Note: the PDK is modified. The flow below ran on IHP SG13G2 with a modified .lib file, in which the cells' delays, pin capacitances and power were randomly rescaled. The results are therefore not those of the original IHP SG13G2. The other PDK files (.lef, .gds, wire RC) are unchanged.

===== src/rtl/rf_write_ctrl.sv =====
// Register-file write-port arbiter: zero-fills the file after reset, then merges
// pipeline writeback (strict priority) with a 2-deep buffer of multi-cycle unit results.
module rf_write_ctrl #(
    parameter int CLEAR_EN = 1
) (
    input  logic        clk,
    input  logic        rst,
    input  logic        wb_we,
    input  logic [4:0]  wb_addr,
    input  logic [31:0] wb_data,
    input  logic        mdu_valid,
    input  logic [4:0]  mdu_addr,
    input  logic [31:0] mdu_data,
    output logic        mdu_ready,
    output logic        rf_we,
    output logic [4:0]  rf_addr,
    output logic [31:0] rf_data,
    output logic        busy,
    output logic [1:0]  pend_cnt,
    output logic        fsm_state
);

    // MDU handshake: a result transfers on the posedge where mdu_valid and
    // mdu_ready are both 1; mdu_valid must hold with stable addr/data until then.

    typedef enum logic {
        S_CLEAR = 1'b0,
        S_RUN   = 1'b1
    } state_t;

    localparam state_t RST_STATE = (CLEAR_EN != 0) ? S_CLEAR : S_RUN;

    state_t      state;
    logic [4:0]  clr_cnt;
    logic [1:0]  cnt;
    logic [36:0] fifo0;
    logic [36:0] fifo1;

    logic        wb_sel;
    logic        pop;
    logic        push;
    logic [1:0]  level_after_pop;

    assign wb_sel    = wb_we && (wb_addr != 5'd0);
    assign mdu_ready = !rst && (state == S_RUN) && (cnt != 2'd2);
    assign pop       = !rst && (state == S_RUN) && !wb_sel && (cnt != 2'd0);
    assign push      = mdu_valid && mdu_ready && (mdu_addr != 5'd0);
    assign busy      = rst || (state == S_CLEAR);
    assign pend_cnt  = cnt;
    assign fsm_state = state;

    assign level_after_pop = cnt - {1'b0, pop};

    always_ff @(posedge clk or posedge rst) begin
        if (rst) begin
            state   <= RST_STATE;
            clr_cnt <= 5'd0;
            cnt     <= 2'd0;
            fifo0   <= '0;
            fifo1   <= '0;
        end else begin
            case (state)
                S_CLEAR: begin
                    clr_cnt <= clr_cnt + 5'd1;
                    if (clr_cnt == 5'd31) begin
                        state <= S_RUN;
                    end
                end
                S_RUN: begin
                    if (pop) begin
                        fifo0 <= fifo1;
                    end
                    // The push lands in the slot that is free after this cycle's pop.
                    if (push) begin
                        if (level_after_pop == 2'd0) begin
                            fifo0 <= {mdu_addr, mdu_data};
                        end else begin
                            fifo1 <= {mdu_addr, mdu_data};
                        end
                    end
                    cnt <= cnt + {1'b0, push} - {1'b0, pop};
                end
                default: state <= RST_STATE;
            endcase
        end
    end

    always_comb begin
        rf_we   = 1'b0;
        rf_addr = 5'd0;
        rf_data = 32'd0;
        if (!rst) begin
            if (state == S_CLEAR) begin
                rf_we   = 1'b1;
                rf_addr = clr_cnt;
            end else if (wb_sel) begin
                rf_we   = 1'b1;
                rf_addr = wb_addr;
                rf_data = wb_data;
            end else if (cnt != 2'd0) begin
                rf_we   = 1'b1;
                rf_addr = fifo0[36:32];
                rf_data = fifo0[31:0];
            end
        end
    end

endmodule


===== config.mk =====
export PLATFORM = ihp-sg13g2
export DESIGN_NAME = rf_write_ctrl
export DESIGN_NICKNAME = d
export VERILOG_FILES = /design/src/rtl/rf_write_ctrl.sv
export SDC_FILE = /design/constraint.sdc
export NUM_CORES = 1
export LEC_CHECK = 0
export ABC_AREA = 1
export BUFFER_PORTS_ARGS = -buffer_cell sg13g2_buf_2
export CAP_MARGIN = 10
export CORE_MARGIN = 25
export CORE_UTILIZATION = 25
export CTS_CLUSTER_DIAMETER = 30
export CTS_CLUSTER_SIZE = 4
export DETAILED_ROUTE_END_ITERATION = 10
export LIB_FILES = /design/modified/sg13g2_stdcell_typ_1p20V_25C.lib
export MAX_ROUTING_LAYER = Metal4
export PLACE_DENSITY_LB_ADDON = 0.05
export SKIP_CTS_REPAIR_TIMING = 1
export SYNTH_ARGS = -nofsm -noshare
export SYNTH_HDL_FRONTEND = slang
export SYNTH_SLANG_ARGS = --single-unit

===== constraint.sdc =====
create_clock -name clk -period 3.75 [get_ports clk]
set_clock_uncertainty 0.2 [all_clocks]
set_input_delay 0.75 -clock clk [delete_from_list [all_inputs] [get_ports clk]]
set_output_delay 0.75 -clock clk [all_outputs]
set_load 0.01 [all_outputs]

===== ihp-sg13g2_excerpts/config.mk =====
# From ihp-sg13g2/config.mk (excerpt)
# The design's config.mk overrides what is set with ?=.
export DONT_USE_CELLS += \
sg13g2_lgcp_1 \
sg13g2_sighold \
sg13g2_slgcp_1 \
sg13g2_dfrbp_2
export IO_PLACER_V ?= Metal2
export IO_PLACER_H ?= Metal3
export MIN_ROUTING_LAYER    ?= Metal2
export MAX_ROUTING_LAYER    ?= Metal5

===== ihp-sg13g2_excerpts/tech.lef =====
# From ihp-sg13g2/lef/sg13g2_tech.lef (excerpt)
LAYER Metal2
  TYPE ROUTING ;
  DIRECTION VERTICAL ;
  PITCH 0.48 ;
  WIDTH 0.20 ;
END Metal2
LAYER Metal3
  TYPE ROUTING ;
  DIRECTION HORIZONTAL ;
  PITCH 0.42 ;
  WIDTH 0.20 ;
END Metal3
LAYER Metal4
  TYPE ROUTING ;
  DIRECTION VERTICAL ;
  PITCH 0.48 ;
  WIDTH 0.20 ;
END Metal4
LAYER Metal5
  TYPE ROUTING ;
  DIRECTION HORIZONTAL ;
  PITCH 0.42 ;
  WIDTH 0.20 ;
END Metal5
# From ihp-sg13g2/lef/sg13g2_stdcell.lef (excerpt)
SITE CoreSite
  CLASS CORE ;
  SIZE 0.48 BY 3.78 ;
END CoreSite

===== ihp-sg13g2_excerpts/setRC.tcl =====
# From ihp-sg13g2/setRC.tcl (excerpt)
# Resistance in kohm and capacitance in pF, per um of wire. Final timing uses extracted values instead.
set_layer_rc -layer Metal2 -resistance 2.53519E-03 -capacitance 1.69121E-04
set_layer_rc -layer Metal3 -resistance 1.54329E-03 -capacitance 1.82832E-04
set_layer_rc -layer Metal4 -resistance 6.31424E-04 -capacitance 1.66454E-04
set_layer_rc -layer Metal5 -resistance 6.84051E-04 -capacitance 8.57431E-05
set_wire_rc -signal -resistance 2.07259E-03 -capacitance 1.73072E-04
set_wire_rc -clock -resistance 2.48603E-03 -capacitance 1.44812E-04

===== ihp-sg13g2_excerpts/modified/cells.lib =====
/* modified .lib: these are not the original PDK's values */
/* Excerpt of the modified library that the flow read. It holds, for a selection of cell families,
   the type with the most total area after synthesis of run 1. It also covers part of the worst
   setup path after synthesis of run 1. Some of that path's arcs have their delay table, with only
   the index points near the path's slews and loads. Where several tables fit an arc's edges, the
   slowest sets its delay; tables that set no delay on this path are left out. The other tables are
   samples, cut to their first index points. Other cells, attributes and tables are omitted. */
/* /design/modified/sg13g2_stdcell_typ_1p20V_25C.lib (modified) */
library (sg13g2_stdcell_typ_1p20V_25C) {
  delay_model : table_lookup;
  capacitive_load_unit (1,pf);
  leakage_power_unit : "1pW";
  time_unit : "1ns";
  voltage_unit : "1V";
  input_threshold_pct_fall : 50;
  input_threshold_pct_rise : 50;
  nom_voltage : 1.2;
  output_threshold_pct_fall : 50;
  output_threshold_pct_rise : 50;
  slew_lower_threshold_pct_fall : 20;
  slew_lower_threshold_pct_rise : 20;
  slew_upper_threshold_pct_fall : 80;
  slew_upper_threshold_pct_rise : 80;
  power_lut_template (POWER_7x7ds1) {
    variable_1 : input_transition_time;
    variable_2 : total_output_net_capacitance;
  }
  lu_table_template (TIMING_DELAY_7x7ds1) {
    variable_1 : input_net_transition;
    variable_2 : total_output_net_capacitance;
  }
  power_lut_template (passive_POWER_7x1ds1) {
    variable_1 : input_transition_time;
  }
  cell (sg13g2_a21oi_1) {
    area : 9.072;
    cell_leakage_power : 46.9356;
    pin (Y) {
      direction : "output";
      function : "!((A1*A2)+B1)";
    }
    pin (A1) {
      direction : "input";
      capacitance : 0.00271253;
    }
    pin (A2) {
      direction : "input";
      capacitance : 0.00274454;
    }
    pin (B1) {
      direction : "input";
      capacitance : 0.00259046;
    }
  }
  cell (sg13g2_a22oi_1) {
    area : 10.8486;
    pin (Y) {
      direction : "output";
      function : "!((A1*A2)+(B1*B2))";
      timing () {
        related_pin : "B2";
        timing_sense : negative_unate;
        timing_type : combinational;
        when : "(A1 * !A2)";
        cell_fall (TIMING_DELAY_7x7ds1) {
          index_1 ("0.174, 0.3294");
          index_2 ("0.001, 0.0234, 0.039");
          values ( \
            "0.0808549, 0.225114, 0.300128", \
            "0.102004, 0.286728, 0.374402" \
          );
        }
      }
    }
    pin (A1) {
      direction : "input";
      capacitance : 0.00279325;
    }
    pin (A2) {
      direction : "input";
      capacitance : 0.00278612;
    }
    pin (B1) {
      direction : "input";
      capacitance : 0.00273408;
    }
    pin (B2) {
      direction : "input";
      capacitance : 0.00271385;
    }
  }
  cell (sg13g2_buf_1) {
    area : 7.2576;
    pin (X) {
      direction : "output";
      function : "A";
      timing () {
        related_pin : "A";
        timing_sense : positive_unate;
        timing_type : combinational;
        cell_rise (TIMING_DELAY_7x7ds1) {
          index_1 ("0.0186, 0.0966, 0.174");
          index_2 ("0.001, 0.0234, 0.039");
          values ( \
            "0.0830005, 0.192576, 0.265348", \
            "0.138567, 0.249211, 0.322101", \
            "0.173326, 0.285201, 0.357953" \
          );
        }
      }
    }
    pin (A) {
      direction : "input";
      capacitance : 0.00192388;
    }
  }
  cell (sg13g2_buf_8) {
    area : 23.5872;
    cell_leakage_power : 477.956;
    pin (X) {
      direction : "output";
      function : "A";
    }
    pin (A) {
      direction : "input";
      capacitance : 0.00728091;
    }
  }
  cell (sg13g2_dfrbpq_1) {
    area : 48.9888;
    cell_leakage_power : 352.256;
    pin (Q) {
      direction : "output";
      function : "IQ";
      timing () {
        related_pin : "CLK";
        timing_sense : non_unate;
        timing_type : rising_edge;
        cell_rise (TIMING_DELAY_7x7ds1) {
          index_1 ("0.0186, 0.0966, 0.174");
          index_2 ("0.001, 0.0234");
          values ( \
            "0.162564, 0.230418", \
            "0.201638, 0.27009", \
            "0.228334, 0.29666" \
          );
        }
      }
    }
    pin (CLK) {
      direction : "input";
      capacitance : 0.00252041;
      internal_power () {
        rise_power (passive_POWER_7x1ds1) {
          index_1 ("0.0186, 0.0966");
          values ( \
            "0.0109363, 0.0105539" \
          );
        }
      }
    }
    pin (D) {
      direction : "input";
      capacitance : 0.00129185;
    }
    pin (RESET_B) {
      direction : "input";
      capacitance : 0.00462886;
    }
    ff (IQ,IQN) {
      clear : "RESET_B'";
      clocked_on : "CLK";
      next_state : "D";
    }
  }
  cell (sg13g2_inv_1) {
    area : 5.4432;
    cell_leakage_power : 44.1022;
    pin (Y) {
      direction : "output";
      function : "!(A)";
      internal_power () {
        related_pin : "A";
        rise_power (POWER_7x7ds1) {
          index_1 ("0.0186, 0.0966, 0.174");
          index_2 ("0.001, 0.0234");
          values ( \
            "0.000926206, 0.00119104", \
            "0.000925931, 0.00104362", \
            "0.00103785, 0.00100964" \
          );
        }
      }
    }
    pin (A) {
      direction : "input";
      capacitance : 0.00200722;
    }
  }
  cell (sg13g2_inv_4) {
    area : 10.8864;
    pin (Y) {
      direction : "output";
      function : "!(A)";
      timing () {
        related_pin : "A";
        timing_sense : negative_unate;
        timing_type : combinational;
        cell_fall (TIMING_DELAY_7x7ds1) {
          index_1 ("0.0186, 0.0966");
          index_2 ("0.001, 0.0936");
          values ( \
            "0.023421, 0.103845", \
            "0.0460516, 0.169455" \
          );
        }
      }
    }
    pin (A) {
      direction : "input";
      capacitance : 0.00785477;
    }
  }
  cell (sg13g2_nand2_1) {
    area : 7.2576;
    cell_leakage_power : 45.4975;
    pin (Y) {
      direction : "output";
      function : "!(A*B)";
      timing () {
        related_pin : "A";
        timing_sense : negative_unate;
        timing_type : combinational;
        cell_rise (TIMING_DELAY_7x7ds1) {
          index_1 ("0.0186, 0.0966");
          index_2 ("0.001, 0.0234, 0.039");
          values ( \
            "0.042937, 0.164166, 0.245881", \
            "0.0826036, 0.24478, 0.32941" \
          );
        }
      }
    }
    pin (A) {
      direction : "input";
      capacitance : 0.00239532;
    }
    pin (B) {
      direction : "input";
      capacitance : 0.00247184;
    }
  }
  cell (sg13g2_nor2_1) {
    area : 7.2576;
    cell_leakage_power : 35.6571;
    pin (Y) {
      direction : "output";
      function : "!(A+B)";
      internal_power () {
        related_pin : "B";
        rise_power (POWER_7x7ds1) {
          index_1 ("0.0186, 0.0966");
          index_2 ("0.001, 0.0234, 0.039");
          values ( \
            "0.00161027, 0.00191146, 0.00191327", \
            "0.00155014, 0.00172886, 0.00175447" \
          );
        }
      }
    }
    pin (A) {
      direction : "input";
      capacitance : 0.00307109;
    }
    pin (B) {
      direction : "input";
      capacitance : 0.00294825;
    }
  }
  cell (sg13g2_nor2_2) {
    area : 10.8864;
    pin (Y) {
      direction : "output";
      function : "!(A+B)";
      timing () {
        related_pin : "A";
        timing_sense : negative_unate;
        timing_type : combinational;
        cell_rise (TIMING_DELAY_7x7ds1) {
          index_1 ("0.0186, 0.0966");
          index_2 ("0.001, 0.0234");
          values ( \
            "0.0386067, 0.104079", \
            "0.0614735, 0.13416" \
          );
        }
      }
    }
    pin (A) {
      direction : "input";
      capacitance : 0.00586135;
    }
    pin (B) {
      direction : "input";
      capacitance : 0.00566036;
    }
  }
  cell (sg13g2_o21ai_1) {
    area : 9.072;
    cell_leakage_power : 83.5824;
    pin (Y) {
      direction : "output";
      function : "!((A1+A2)*B1)";
      timing () {
        related_pin : "A1";
        timing_sense : negative_unate;
        timing_type : combinational;
        cell_rise (TIMING_DELAY_7x7ds1) {
          index_1 ("0.0186, 0.0966, 0.174");
          index_2 ("0.001, 0.0234");
          values ( \
            "0.0782046, 0.261644", \
            "0.111558, 0.299557", \
            "0.133244, 0.332005" \
          );
        }
      }
    }
    pin (A1) {
      direction : "input";
      capacitance : 0.00293325;
    }
    pin (A2) {
      direction : "input";
      capacitance : 0.00290632;
    }
    pin (B1) {
      direction : "input";
      capacitance : 0.00279238;
    }
  }
  cell (sg13g2_xnor2_1) {
    area : 14.5152;
    cell_leakage_power : 68.1684;
    pin (Y) {
      direction : "output";
      function : "!(A^B)";
      timing () {
        related_pin : "A";
        timing_sense : non_unate;
        timing_type : combinational;
        cell_rise (TIMING_DELAY_7x7ds1) {
          index_1 ("0.0186, 0.0966");
          index_2 ("0.001, 0.0234");
          values ( \
            "0.0723468, 0.247932", \
            "0.108977, 0.290715" \
          );
        }
      }
    }
    pin (A) {
      direction : "input";
      capacitance : 0.00444121;
    }
    pin (B) {
      direction : "input";
      capacitance : 0.00401976;
    }
  }
}

Results with the modified .lib:
# Yosys cells after proc, flatten, opt, wreduce, memory -nomap -nowiden
# Index checks and enable logic that the tools add are counted.
totals:
  output_inout_bits: 43
  input_bits: 78
  ff_bits: 82
op_classes:
  mux: 17
  addsub: 4
  n_eq_ne: 2
  bitwise_logic: 2
  n_reduce_logical: 15
op_table:
  columns: ["op", "count"]
  rows:
  - ["2-to-1 mux 32 bit", 4]
  - ["2-to-1 mux 37 bit", 3]
  - ["2-to-1 mux 5 bit", 4]
  - ["nonzero test 5 bit", 2]
  - ["logical AND 1 bit", 7]
  - ["2-to-1 mux 1 bit", 6]
  - ["adder 5 x 1 -> 5 bit, second input constant", 1]
  - ["equality test 5 bit, second input constant", 1]
  - ["subtractor 2 x 1 -> 2 bit", 2]
  - ["AND reduction 3 bit", 1]
  - ["adder 2 x 1 -> 2 bit", 1]
  - ["logical NOT 1 bit", 2]
  - ["logical NOT 2 bit", 1]
  - ["!= test 2 bit, second input constant", 1]
  - ["NOT 1 bit", 2]
  - ["nonzero test 2 bit", 1]
  - ["logical OR 1 bit", 1]

# Logic depth before layout (Yosys ltp)
# Gate-level depths: netlist of run 1.
depth:
  depth_word: 9
  depth_mapped: 13

# Worst setup path after synthesis of run 1
# OpenSTA, ideal clock, no wires.
synth_timing:
  kind: "input-to-output"
  start: "input port rst"
  end: "output port rf_data[0]"
  required_ps: 2800
  stages: 8
  arrival_time_ps: 1771
  setup_slack_ps: 1029
  n_path_buf: 3
  path_cell_list: "buf_4 -> nor2_2 -> inv_4 -> nor3_1 -> buf_4 -> buf_1 -> a22oi_1 -> inv_1"
synth_between:
  elab_chain_len: 1
synth_lines:
  columns: ["item", "line", "rtl"]
  rows:
  - ["from (decl)", "7", "input logic rst,"]
  - ["2-to-1 mux 32 bit", "92", "if (!rst) begin"]
  - ["to (decl)", "17", "output logic [31:0] rf_data,"]
# No other way between the ends.

# Worst setup path in the final report of run 1
layout_timing:
  start: "input port wb_we"
  end: "output port rf_data[17]"
layout_between:
  elab_chain_len: 4
layout_lines:
  columns: ["item", "line", "rtl"]
  rows:
  - ["from (decl)", "8", "input logic wb_we,"]
  - ["logical AND 1 bit", "44", "assign wb_sel = wb_we && (wb_addr != 5'd0);"]
  - ["2-to-1 mux 32 bit", "96", "end else if (wb_sel) begin"]
  - ["2-to-1 mux 32 bit", "93", "if (state == S_CLEAR) begin"]
  - ["2-to-1 mux 32 bit", "92", null]
# No other way between the ends.

# Cells and area after synthesis of run 1, for the excerpt's cell types
synth_cell_usage:
  columns: ["cell", "count", "total_area_um2"]
  rows:
  - ["dfrbpq_1", 82, 4017.1]
  - ["nor2_1", 167, 1212.0]
  - ["inv_1", 160, 870.9]
  - ["a21oi_1", 44, 399.2]
  - ["a22oi_1", 32, 347.2]
  - ["buf_8", 9, 212.3]
  - ["buf_1", 13, 94.3]
  - ["xnor2_1", 3, 43.5]
  - ["nor2_2", 2, 21.8]
  - ["nand2_1", 2, 14.5]
  - ["inv_4", 1, 10.9]
  - ["o21ai_1", 1, 9.1]
  - ["types not in the excerpt (12)", 158, 1527.7]
  - ["all cells", 674, 8780.5]

# Worst setup path after synthesis of run 1, arc by arc
# OpenSTA, ideal clock, no wires.
synth_launch:
  kind: "input-to-output"
  port_arrival_ns: 0.7500
synth_arcs:
  columns: ["cell", "arc", "edges", "input_slew_ns", "fanout", "output_load_pF", "cell_delay_ns"]
  rows:
  - ["buf_4", "A to X", "fall to fall", 0.0000, 8, 0.0235, 0.1153]
  - ["nor2_2", "A to Y", "fall to rise", 0.0538, 1, 0.0080, 0.0704]
  - ["inv_4", "A to Y", "rise to fall", 0.0608, 6, 0.0276, 0.0654]
  - ["nor3_1", "A to Y", "fall to rise", 0.0489, 1, 0.0033, 0.1049]
  - ["buf_4", "A to X", "rise to rise", 0.0909, 9, 0.0210, 0.2106]
  - ["buf_1", "A to X", "rise to rise", 0.0681, 10, 0.0299, 0.2588]
  - ["a22oi_1", "B2 to Y", "rise to fall", 0.2171, 1, 0.0020, 0.0935]
  - ["inv_1", "A to Y", "fall to rise", 0.0847, 1, 0.0100, 0.1017]
synth_path_end:
  arrival_time_ns: 1.7706
  required_ns: 2.8000
  setup_slack_ns: 1.0294

Results with the modified .lib:
==> results of run 1 <==
[power breakdown]
part           internal [mW]  switching, mW  total (mW)
clock                  0.512          0.287       0.800
combinational          0.297          0.494       0.792
sequential              1.69          0.118        1.81
[sequential cells by signal, summed over array words and instances (netlist names)]
register and flops:
pend_cnt 2, fsm_state 1, fifo0 37, clr_cnt 5, fifo1 37
[through the flow]
step	setup WS (ps)	std cells	cell area [um2]	power, mW
after floorplan	561	674	8780	2.37
after global placement	224	829	9910	2.64
after detailed placement	104	829	9910	2.65
after CTS	101	860	10800	3.46
after global routing	30.8	860	10800	3.65
final	285	860	10800	3.40
[cell type report]
cell class / count / share of cell area
multi-input combinational: 387 / 0.309
inverter: 163 / 0.0830
timing repair buffer: 197 / 0.155
clock buffer: 31 / 0.0811
sequential: 82 / 0.372
[cells in the mapped netlist, types with 3 or more instances]
cell type and count:
sg13g2_a21oi_1 44, sg13g2_a221oi_1 5, sg13g2_a22oi_1 32, sg13g2_buf_1 13, sg13g2_buf_2 13, sg13g2_buf_4 7, sg13g2_buf_8 9, sg13g2_dfrbpq_1 82
sg13g2_inv_1 160, sg13g2_nor2_1 167, sg13g2_nor2b_1 38, sg13g2_nor3_1 86, sg13g2_xnor2_1 3
[worst min-delay path, stage by stage (launching register included)]
cell and delay (ps):
sg13g2_dfrbpq_1 190, sg13g2_nor2_1 60, sg13g2_a21oi_1 40
[path summary, 6_finish.rpt]
| path | slack [ps] | from | depth (start not counted) | endpoint |
|---|---|---|---|---|
| hold / removal | 110 | fifo1[29]$_DFFE_PP0P_ | 2 | fifo1[29]$_DFFE_PP0P_ |
| max in group asynchronous | 1550 | rst | 4 | fifo0[3]$_DFFE_PP0P_ |
| min in group asynchronous | 730 | rst | 2 | clr_cnt[0]$_DFFE_PP0N_ |
| hold reg to reg | 110 | fifo1[29]$_DFFE_PP0P_ | 2 | fifo1[29]$_DFFE_PP0P_ |
| setup reg to reg | 930 | fsm_state$_DFF_PP0_ | 14 | fifo0[7]$_DFFE_PP0P_ |
| setup / recovery | 290 | wb_we | 10 | rf_data[17] |
[logic make-up after synthesis]
kind of cell,count (synthesis),share of synthesized area
AOI/OAI and AO/OA,83,0.0959
xor gates and xnor gates,4,0.00661
buffers and inverters,205,0.162
DFF,82,0.458
and+or+nand+nor,300,0.278
[routing by layer]
metal   share of wire  vias up  GRT usage  wire length, um
Metal1              -     2500          -                -
Metal2           0.53     2018      0.132            12000
Metal3           0.46       36     0.0925            10500
Metal4         0.0093        0          0              210
Metal5              0        -          -                0
==> qor.tcl, run 1 <==
set qor(grt_first_pass_wirelength_um) 34600
set qor(finalWirelength_um) 22600
set qor(fp.dieH_um) 237
set qor(power.ir.vdd_worst_mv) 3.83
set qor(ctsHtreeMaxLevel) 4
set qor(synthesis.area_um2) 8780
set qor(crit_type) {in -> out}
set qor(rows) 49
set qor(rsz0062_at_grt) {false}
set qor(synthTopCellsByArea) {sg13g2_dfrbpq_1 (46%), sg13g2_nor2_1 (14%), sg13g2_inv_1 (9.9%)}
set qor(final_layout_worst_hold_slack_ps) 114
set qor(initialDrtViolationCount) 150
set qor(place.port_buffers) 120
set qor(cpLargestDelayFamily) {buffers and inverters}
set qor(finalWeightedCongestion) 0.614
set qor(area_growth_syn_to_layout_pct) 23.0
set qor(route.detailed.vias_per_inst) 5.30
set qor(cpMostUsedCell) {sg13g2_inv_1}
set qor(drv_slew) 0
set qor(power_density_nw_per_um2) 315
set qor(critPathLaunchType) {primary input}
set qor(setup.worst_path.end_class) {primary output}
set qor(grt_use_total) 0.0763
set qor(filler_cell_count) 2443
set qor(postSynthAreaPerCell_um2) 13.0
set qor(cpMaxStageDelayCell) {sg13g2_nor2_1}
set qor(die_area_um2) 56400
set qor(worst-path-max-fanout) 8
set qor(final_common_cell) {sg13g2_nor2_1}
set qor(area_of_the_core_um2) 34600
set qor(max_capacitance_violation_total) 0
set qor(worst_pin_slew_ps) 442
set qor(routed_length_per_instance_um) 26.3
set qor(cts_made_buffers) 17
set qor(critical_path.max_stage_delay_ps) 320
set qor(worstPathBufferInverterCount) 7
set qor(number_of_max_fanout_violations_in_the_final_report) 1
set qor(first_global_vias) 4956
set qor(die_x_um) 237
set qor(postSynthRegisterBits) 82
set qor(yosys.area.top_type) {sg13g2_dfrbpq_1}
set qor(grt_remaining_overflow) 0
set qor(remaining_drc_errors) 0
set qor(outcome) {finished, violations left}
set qor(synth_cell_types) 24
set qor(via_count) 4554
set qor(slew-limit-headroom) 0.824
set qor(number_of_nets_in_the_layout) 926
set qor(sequential_cell_area_um2) 4020
set qor(grt_start_max_net_pins) 17
set qor(cts_tree) {done}
set qor(synthFlopType) {sg13g2_dfrbpq_1}
set qor(sequential_element_share_of_the_synthesized_area) 0.458
set qor(clk_transition_reported_paths_ps) 50
set qor(initial_core_util) 0.254
set qor(worst_hold_path_type) {reg -> reg}
set qor(drive_above_1_share) 0.194
set qor(ys_warn_count) 1
set qor(violated_checks) {fanout limit}
set qor(yosysTopAreaCellShare) 0.458
set qor(design.portCount) 121
set qor(synth_cells) 674
set qor(post-route-util) 0.312
set qor(clock_latency_on_the_worst_skew_pair_ps) 500
set qor(first_pass_iteration_count_of_the_detailed_router) 4
set qor(ctsRootBufferMaster) {sg13g2_buf_8}
set qor(fin_crit_ps) 3460
set qor(fmax_mhz) 289
set qor(final.period_utilization) 0.924
set qor(taps) 0
set qor(antenna_violations_before_repair) 0
set qor(synth_fp_nets) 752
set qor(hold_viol) 0
set qor(num_antenna_cells) 0
set qor(finalSetupViolCount) 0
set qor(postRouteAntennaNets) 0
set qor(path_cells) {buf_2, inv_1, a21oi_2, inv_1, nor2_1, buf_8, buf_1, a22oi_1, inv_1, buf_2}
set qor(timing.critical_path.required_ps) 2800
set qor(post-dp-hpwl_um) 18100
set qor(cts_num_sinks) 82
set qor(footprint_of_the_multi_input_gates_um2) 3340
set qor(most-common-layout-cells) {sg13g2_nor2_1 (167), sg13g2_inv_1 (160), sg13g2_buf_2 (139)}
set qor(bufs_on_longest_clock_path) 2
set qor(timing.setup.tns_ps) 0
set qor(total_leakage_power_nw) 982
set qor(worst-endpoint-arrival_ps) 2510
No activity file was read; power rests on OpenSTA's default activity.
==> inputs of run 2 (changes only) <==
--- a/config.mk
+++ b/config.mk
@@ -5,11 +5,11 @@
 export SDC_FILE = /design/constraint.sdc
 export NUM_CORES = 1
 export LEC_CHECK = 0
-export ABC_AREA = 1
 export BUFFER_PORTS_ARGS = -buffer_cell sg13g2_buf_2
 export CAP_MARGIN = 10
 export CORE_MARGIN = 25
 export CORE_UTILIZATION = 25
+export CTS_BUF_LIST = sg13g2_buf_4 sg13g2_buf_8
 export CTS_CLUSTER_DIAMETER = 30
 export CTS_CLUSTER_SIZE = 4
 export DETAILED_ROUTE_END_ITERATION = 10
Results with the modified .lib:
==> run 2 against run 1 <==
Against the previous run:
- the run still ends with fanout limit unresolved
- maximum frequency is 0.98% higher
- non-clock buffer count is 12 lower
- register-to-register slack improved by 50 ps
- critical path depth is 1 lower
- hold slack gained 9.3 ps
- final cell count shrank 29%
- clock-buffer cell count did not move
- total power is 15% lower
- worst setup slack improved by 34 ps
- combinational power decreased by 37%
- critical endpoint is now rf_data[10]
- synthesized cell count fell by 36%
==> qor.tcl, run 2 <==
set qor(postSynthAreaPerCell_um2) 17.7
set qor(grt_use_total) 0.0717
set qor(outcome) {finished, violations left}
set qor(grt_remaining_overflow) 0
set qor(remaining_drc_errors) 0
set qor(route.metal3.wl_um) 9670
set qor(drv_slew) 0
set qor(finalWirelength_um) 18900
set qor(most-common-layout-cells) {sg13g2_buf_2 (128), sg13g2_dfrbpq_1 (82), sg13g2_a22oi_1 (74)}
set qor(timing.critical_path.required_ps) 2800
set qor(worst-path-max-fanout) 7
set qor(sequential_cell_area_um2) 4020
set qor(setup.worst_path.end_class) {primary output}
set qor(worstReg2RegEnd) {fifo0[18]$_DFFE_PP0P_}
set qor(yosys.area.top_type) {sg13g2_dfrbpq_1}
set qor(cts_tree) {done}
set qor(synthesis.area_um2) 7570
set qor(post-dp-hpwl_um) 15100
set qor(worst-endpoint-arrival_ps) 2480
set qor(r2r.worst_path.cells) 8
set qor(whs_path_depth) 1
set qor(grt_start_max_net_pins) 17
set qor(violated_checks) {fanout limit}
set qor(via_count) 3505
set qor(yosysTopAreaCellShare) 0.531
set qor(final.period_utilization) 0.915
set qor(placed_cells) 582
set qor(synth_common_cells) {sg13g2_dfrbpq_1 (82), sg13g2_a22oi_1 (74), sg13g2_inv_1 (73), sg13g2_a21oi_1 (44), sg13g2_nand2_1 (43)}
set qor(crit_type) {in -> out}
set qor(taps) 0
set qor(worst_hold_path.endpoint) {clr_cnt[4]$_DFFE_PP0N_}
set qor(fin_crit_ps) 3430
set qor(power.ir.vdd_worst_mv) 2.48
set qor(footprint_of_the_multi_input_gates_um2) 2650
set qor(finish.cell_count_without_fillers) 613
set qor(design.portCount) 121
set qor(initialDrtViolationCount) 175
set qor(timing.setup.tns_ps) 0
set qor(final_layout_worst_hold_slack_ps) 123
set qor(bufs_on_longest_clock_path) 2
set qor(cts_made_buffers) 17
set qor(filler_cell_count) 2009
set qor(post-route-util) 0.314
set qor(worst_r2r_startpoint) {fsm_state$_DFF_PP0_}
set qor(synth_cell_types) 27
set qor(place.port_buffers) 120
set qor(synth_cells) 428
set qor(hold_viol) 0
set qor(routed.top_layer) {Metal4}
set qor(post-synth-top-count-cell) {sg13g2_dfrbpq_1}
set qor(timing.hold.worst.start) {clr_cnt[4]$_DFFE_PP0N_}
set qor(drive_above_1_share) 0.268
set qor(grt_first_pass_wirelength_um) 29000
set qor(area_growth_syn_to_layout_pct) 22.3
set qor(total_leakage_power_nw) 846
set qor(power_density_nw_per_um2) 314
set qor(clock_latency_on_the_worst_skew_pair_ps) 410
set qor(postRouteAntennaNets) 0
set qor(first_pass_iteration_count_of_the_detailed_router) 4
set qor(finalWeightedCongestion) 0.691
set qor(num_antenna_cells) 0
set qor(metal4RoutedLength_um) 45
set qor(clk_transition_reported_paths_ps) 50
set qor(final_common_cell) {sg13g2_buf_2}
set qor(synthTopCellsByArea) {sg13g2_dfrbpq_1 (53%), sg13g2_a22oi_1 (11%), sg13g2_mux2_1 (8.9%)}
set qor(critPathLaunchType) {primary input}
set qor(layout_top_registers) {fifo0: 37 flops, fifo1: 37 flops, clr_cnt: 5 flops}
set qor(area_of_the_core_um2) 29500
set qor(initial_core_util) 0.257
set qor(antenna_violations_before_repair) 0
set qor(rows) 45
set qor(synth_fp_nets) 506
set qor(synthFlopType) {sg13g2_dfrbpq_1}
set qor(first_global_vias) 4099
set qor(ctsRootBufferMaster) {sg13g2_buf_8}
set qor(route.detailed.vias_per_inst) 5.72
set qor(fp.dieH_um) 224
set qor(fmax_mhz) 291
set qor(metal2Wirelength_um) 9210
set qor(cts_num_sinks) 82
set qor(finalSetupViolCount) 0
set qor(routed_length_per_instance_um) 30.9
set qor(ys_warn_count) 1
set qor(postSynthRegisterBits) 82
set qor(sequential_element_share_of_the_synthesized_area) 0.531
set qor(ctsHtreeMaxLevel) 4
set qor(timing.reg2reg.setup_slack_ps) 980
set qor(number_of_nets_in_the_layout) 679
set qor(number_of_max_fanout_violations_in_the_final_report) 1
set qor(worst_pin_slew_ps) 477
set qor(die_area_um2) 50200
set qor(finalPower_mw) 2.90
set qor(rsz0062_at_grt) {false}
set qor(max_capacitance_violation_total) 0
set qor(slew-limit-headroom) 0.810
set qor(worst_hold_path_type) {reg -> reg}
set qor(die_x_um) 224
## run 2: cell types whose count changed after synthesis, sizes merged, moves of 11 or more
cell   change
nor2b     -38
nor3      -85
a22oi     +42
mux2      +37
buf       -11
o21ai     +12
inv       -89
nand2     +40
nor2     -159
## run 2: power by group
| group | switching [mW] | internal (mW) | total [mW] |
|---|---|---|---|
| clock network | 0.234 | 0.330 | 0.564 |
| logic | 0.277 | 0.222 | 0.499 |
| registers | 0.134 | 1.70 | 1.84 |
## run 2: cells by family after synthesis
kind of cell              share of synthesized area
muxes                                        0.0888
DFF                                           0.531
AOI/OAI and AO/OA                             0.178
and+or+nand+nor                              0.0710
buffers and inverters                         0.119
xor gates and xnor gates                     0.0115
## run 2: worst max-delay path by stage
stage | from | endpoint | slack [ps] | cells past startpoint
2_1_floorplan | rst | rf_data[10] | 380 | 8
3_3_place_gp | wb_addr[3] | rf_data[8] | 330 | 9
3_5_place_dp | wb_addr[3] | rf_data[10] | 260 | 9
4_1_cts | wb_addr[3] | rf_data[10] | 260 | 9
5_1_grt | wb_addr[3] | rf_data[12] | 30 | 9
6_report | wb_addr[3] | rf_data[10] | 320 | 9
## run 2: critical path, stage by stage
cell and delay, ps:
sg13g2_buf_2 120, sg13g2_nor3_2 140, sg13g2_a21oi_2 140, sg13g2_nor3_1 340
sg13g2_buf_2 370, sg13g2_buf_2 280, sg13g2_a22oi_1 110, sg13g2_inv_1 70
sg13g2_buf_2 160
## run 2: cell type report
type,instances,share of cell area
Inverter,74,0.0441
Sequential cell,82,0.434
Timing Repair Buffer,185,0.170
Multi-Input combinational cell,241,0.286
Clock buffer,31,0.0653
## run 2: stage by stage
step	area, um2	setup WS, ps
after floorplan	7570	376
after global placement	8650	327
after detailed placement	8650	260
after CTS	9250	256
after global routing	9250	31.9
final	9250	319
## run 2: routing by layer
metal | vias to the layer above | track usage
Metal3 | 12 | 0.0952
Metal1 | 1897 | -
Metal5 | - | -
Metal2 | 1596 | 0.113
Metal4 | 0 | 0
==> inputs of run 3 (changes only) <==
--- a/config.mk
+++ b/config.mk
@@ -7,6 +7,7 @@
 export LEC_CHECK = 0
 export BUFFER_PORTS_ARGS = -buffer_cell sg13g2_buf_2
 export CAP_MARGIN = 10
+export CORE_ASPECT_RATIO = 1.4
 export CORE_MARGIN = 25
 export CORE_UTILIZATION = 25
 export CTS_BUF_LIST = sg13g2_buf_4 sg13g2_buf_8
@@ -16,6 +17,7 @@
 export LIB_FILES = /design/modified/sg13g2_stdcell_typ_1p20V_25C.lib
 export MAX_ROUTING_LAYER = Metal4
 export PLACE_DENSITY_LB_ADDON = 0.05
+export REMOVE_ABC_BUFFERS = 1
 export SKIP_CTS_REPAIR_TIMING = 1
 export SYNTH_ARGS = -nofsm -noshare
 export SYNTH_HDL_FRONTEND = slang
Results with the modified .lib:
==> run 3 against run 2 <==
Against the previous run:
- the flow still finishes with violations (fanout limit)
- largest cell class unchanged
- first-iteration DRC count shrank 45%
- combinational power is essentially flat
- clock-buffer cell count is the same
- critical path depth is the same
- non-clock buffer count shrank 2
- routed wire length grew 0.27%
- worst setup slack lost 50 ps
- final cell count shrank 0.33%
- hold slack gained 13 ps
- highest routed layer unchanged
- die area grew 0.49%
- sequential cell count is the same
==> qor.tcl, run 3 (synthesis results as in run 2) <==
set qor(timing.setup.tns_ps) 0
set qor(power_density_nw_per_um2) 314
set qor(clk_transition_reported_paths_ps) 50
set qor(route.detailed.vias_per_inst) 5.67
set qor(hold_viol) 0
set qor(final_area_um2) 9230
set qor(post-dp-hpwl_um) 15200
set qor(design.portCount) 121
set qor(footprint_of_the_multi_input_gates_um2) 2650
set qor(area_growth_syn_to_layout_pct) 22.0
set qor(number_of_max_fanout_violations_in_the_final_report) 1
set qor(metal2Wirelength_um) 9940
set qor(final.period_utilization) 0.928
set qor(area_of_the_core_um2) 29900
set qor(ctsRootBufferMaster) {sg13g2_buf_8}
set qor(initialDrtViolationCount) 96
set qor(clkPwrFrac) 0.193
set qor(fp.dieH_um) 256
set qor(ctsHtreeMaxLevel) 4
set qor(number_of_nets_in_the_layout) 677
set qor(filler_cell_count) 2074
set qor(worst-endpoint-arrival_ps) 2530
set qor(first_pass_iteration_count_of_the_detailed_router) 4
set qor(final_common_cell) {sg13g2_buf_2}
set qor(grt_use_total) 0.0717
set qor(most-common-layout-cells) {sg13g2_buf_2 (128), sg13g2_dfrbpq_1 (82), sg13g2_a22oi_1 (74)}
set qor(finalWeightedCongestion) 0.669
set qor(metal4RoutedLength_um) 53
set qor(fin_crit_ps) 3480
set qor(placed_cells) 580
set qor(violated_checks) {fanout limit}
set qor(pwr-share-comb) 0.172
set qor(r2r.worst_path.cells) 6
set qor(route.metal3.wl_um) 8980
set qor(rows) 54
set qor(cts_num_sinks) 82
set qor(via_count) 3463
set qor(remaining_drc_errors) 0
set qor(clock_latency_on_the_worst_skew_pair_ps) 390
set qor(worst_r2r_startpoint) {fsm_state$_DFF_PP0_}
set qor(grt_start_max_net_pins) 17
set qor(power.ir.vdd_worst_mv) 3.09
set qor(seqPwrFrac) 0.635
set qor(grt_remaining_overflow) 0
set qor(worst-path-max-fanout) 8
set qor(antenna_violations_before_repair) 0
set qor(worst_hold_path.endpoint) {clr_cnt[4]$_DFFE_PP0N_}
set qor(grt_first_pass_wirelength_um) 28700
set qor(first_global_vias) 3961
set qor(worst_pin_slew_ps) 452
set qor(finish.cell_count_without_fillers) 611
set qor(finalWirelength_um) 19000
set qor(setup.worst_path.end_class) {primary output}
set qor(postRouteAntennaNets) 0
set qor(fmax_mhz) 287
set qor(place.port_buffers) 120
set qor(cts_tree) {done}
set qor(num_antenna_cells) 0
set qor(max_capacitance_violation_total) 0
set qor(die_x_um) 197
set qor(taps) 0
set qor(timing.reg2reg.setup_slack_ps) 1150
set qor(whs_path_depth) 1
set qor(timing.hold.worst.start) {clr_cnt[4]$_DFFE_PP0N_}
set qor(bufs_on_longest_clock_path) 2
set qor(worst_hold_path_type) {reg -> reg}
set qor(crit_type) {in -> out}
set qor(cts_made_buffers) 17
set qor(slew-limit-headroom) 0.820
set qor(power_report.internal_total_mw) 2.25
set qor(rsz0062_at_grt) {false}
set qor(total_leakage_power_nw) 856
set qor(initial_core_util) 0.253
set qor(worstReg2RegEnd) {fifo1[6]$_DFFE_PP0P_}
set qor(drv_slew) 0
set qor(outcome) {finished, violations left}
set qor(switching_share) 0.223
set qor(finalPower_mw) 2.90
set qor(die_area_um2) 50400
set qor(layout_top_registers) {fifo0: 37 flops, fifo1: 37 flops, clr_cnt: 5 flops}
set qor(critPathLaunchType) {primary input}
set qor(timing.critical_path.required_ps) 2800
set qor(placed_area_um2) 8630
set qor(drive_above_1_share) 0.268
set qor(finalSetupViolCount) 0
set qor(power.net_switching_mw) 0.646
set qor(sequential_cell_area_um2) 4020
set qor(routed_length_per_instance_um) 31.1
-- run 3: per-stage QoR --
| stage | hold slack, ps | util | setup slack [ps] |
|---|---|---|---|
| 6_report | 136 | 0.309 | 269 |
| 3_5_place_dp | 125 | 0.289 | 238 |
| 3_3_place_gp | 125 | 0.289 | 302 |
| 2_1_floorplan | 94.3 | - | -2360 |
| 5_1_grt | 156 | 0.309 | 48.9 |
| 4_1_cts | 140 | 0.309 | 230 |
-- run 3: how the worst max path moves through the flow --
stage               from           to  slack [ps]  cells after the start
CTS                  rst   rf_data[7]         230                      9
finish               rst  rf_data[28]         270                      9
global placement     rst  rf_data[24]         300                      9
floorplan            rst   rf_data[0]       -2360                      5
global route         rst  rf_data[29]          50                      9
detailed placement   rst   rf_data[3]         240                      9
-- run 3: cell type report --
class / count / area share
multi-input cells: 241 / 0.287
inverters: 74 / 0.0438
repair buffers: 183 / 0.169
clock buffers: 31 / 0.0654
flip-flops and latches: 82 / 0.435
-- run 3: critical path, stage by stage --
cell and delay, ps:
sg13g2_buf_2 110, sg13g2_inv_2 110, sg13g2_nand2_1 330, sg13g2_nor3_1 180
sg13g2_buf_1 320, sg13g2_buf_1 370, sg13g2_a22oi_1 140, sg13g2_inv_1 70
sg13g2_buf_2 160
-- run 3: metal layers --
layer   track usage  share of wire  vias up
Metal2        0.123           0.52     1562
Metal5            -              0        -
Metal4            0         0.0028        0
Metal3       0.0879           0.47       14
Metal1            -              -     1887
-- run 3: power groups by stage --
stage / registers, mW / clock network, mW / logic (mW)
finish: 1.84 / 0.561 / 0.498
global route: 1.88 / 0.614 / 0.583
CTS: 1.85 / 0.577 / 0.510
detailed placement: 1.87 / 0 / 0.508
global placement: 1.87 / 0 / 0.505
floorplan: 1.81 / 0 / 0.328
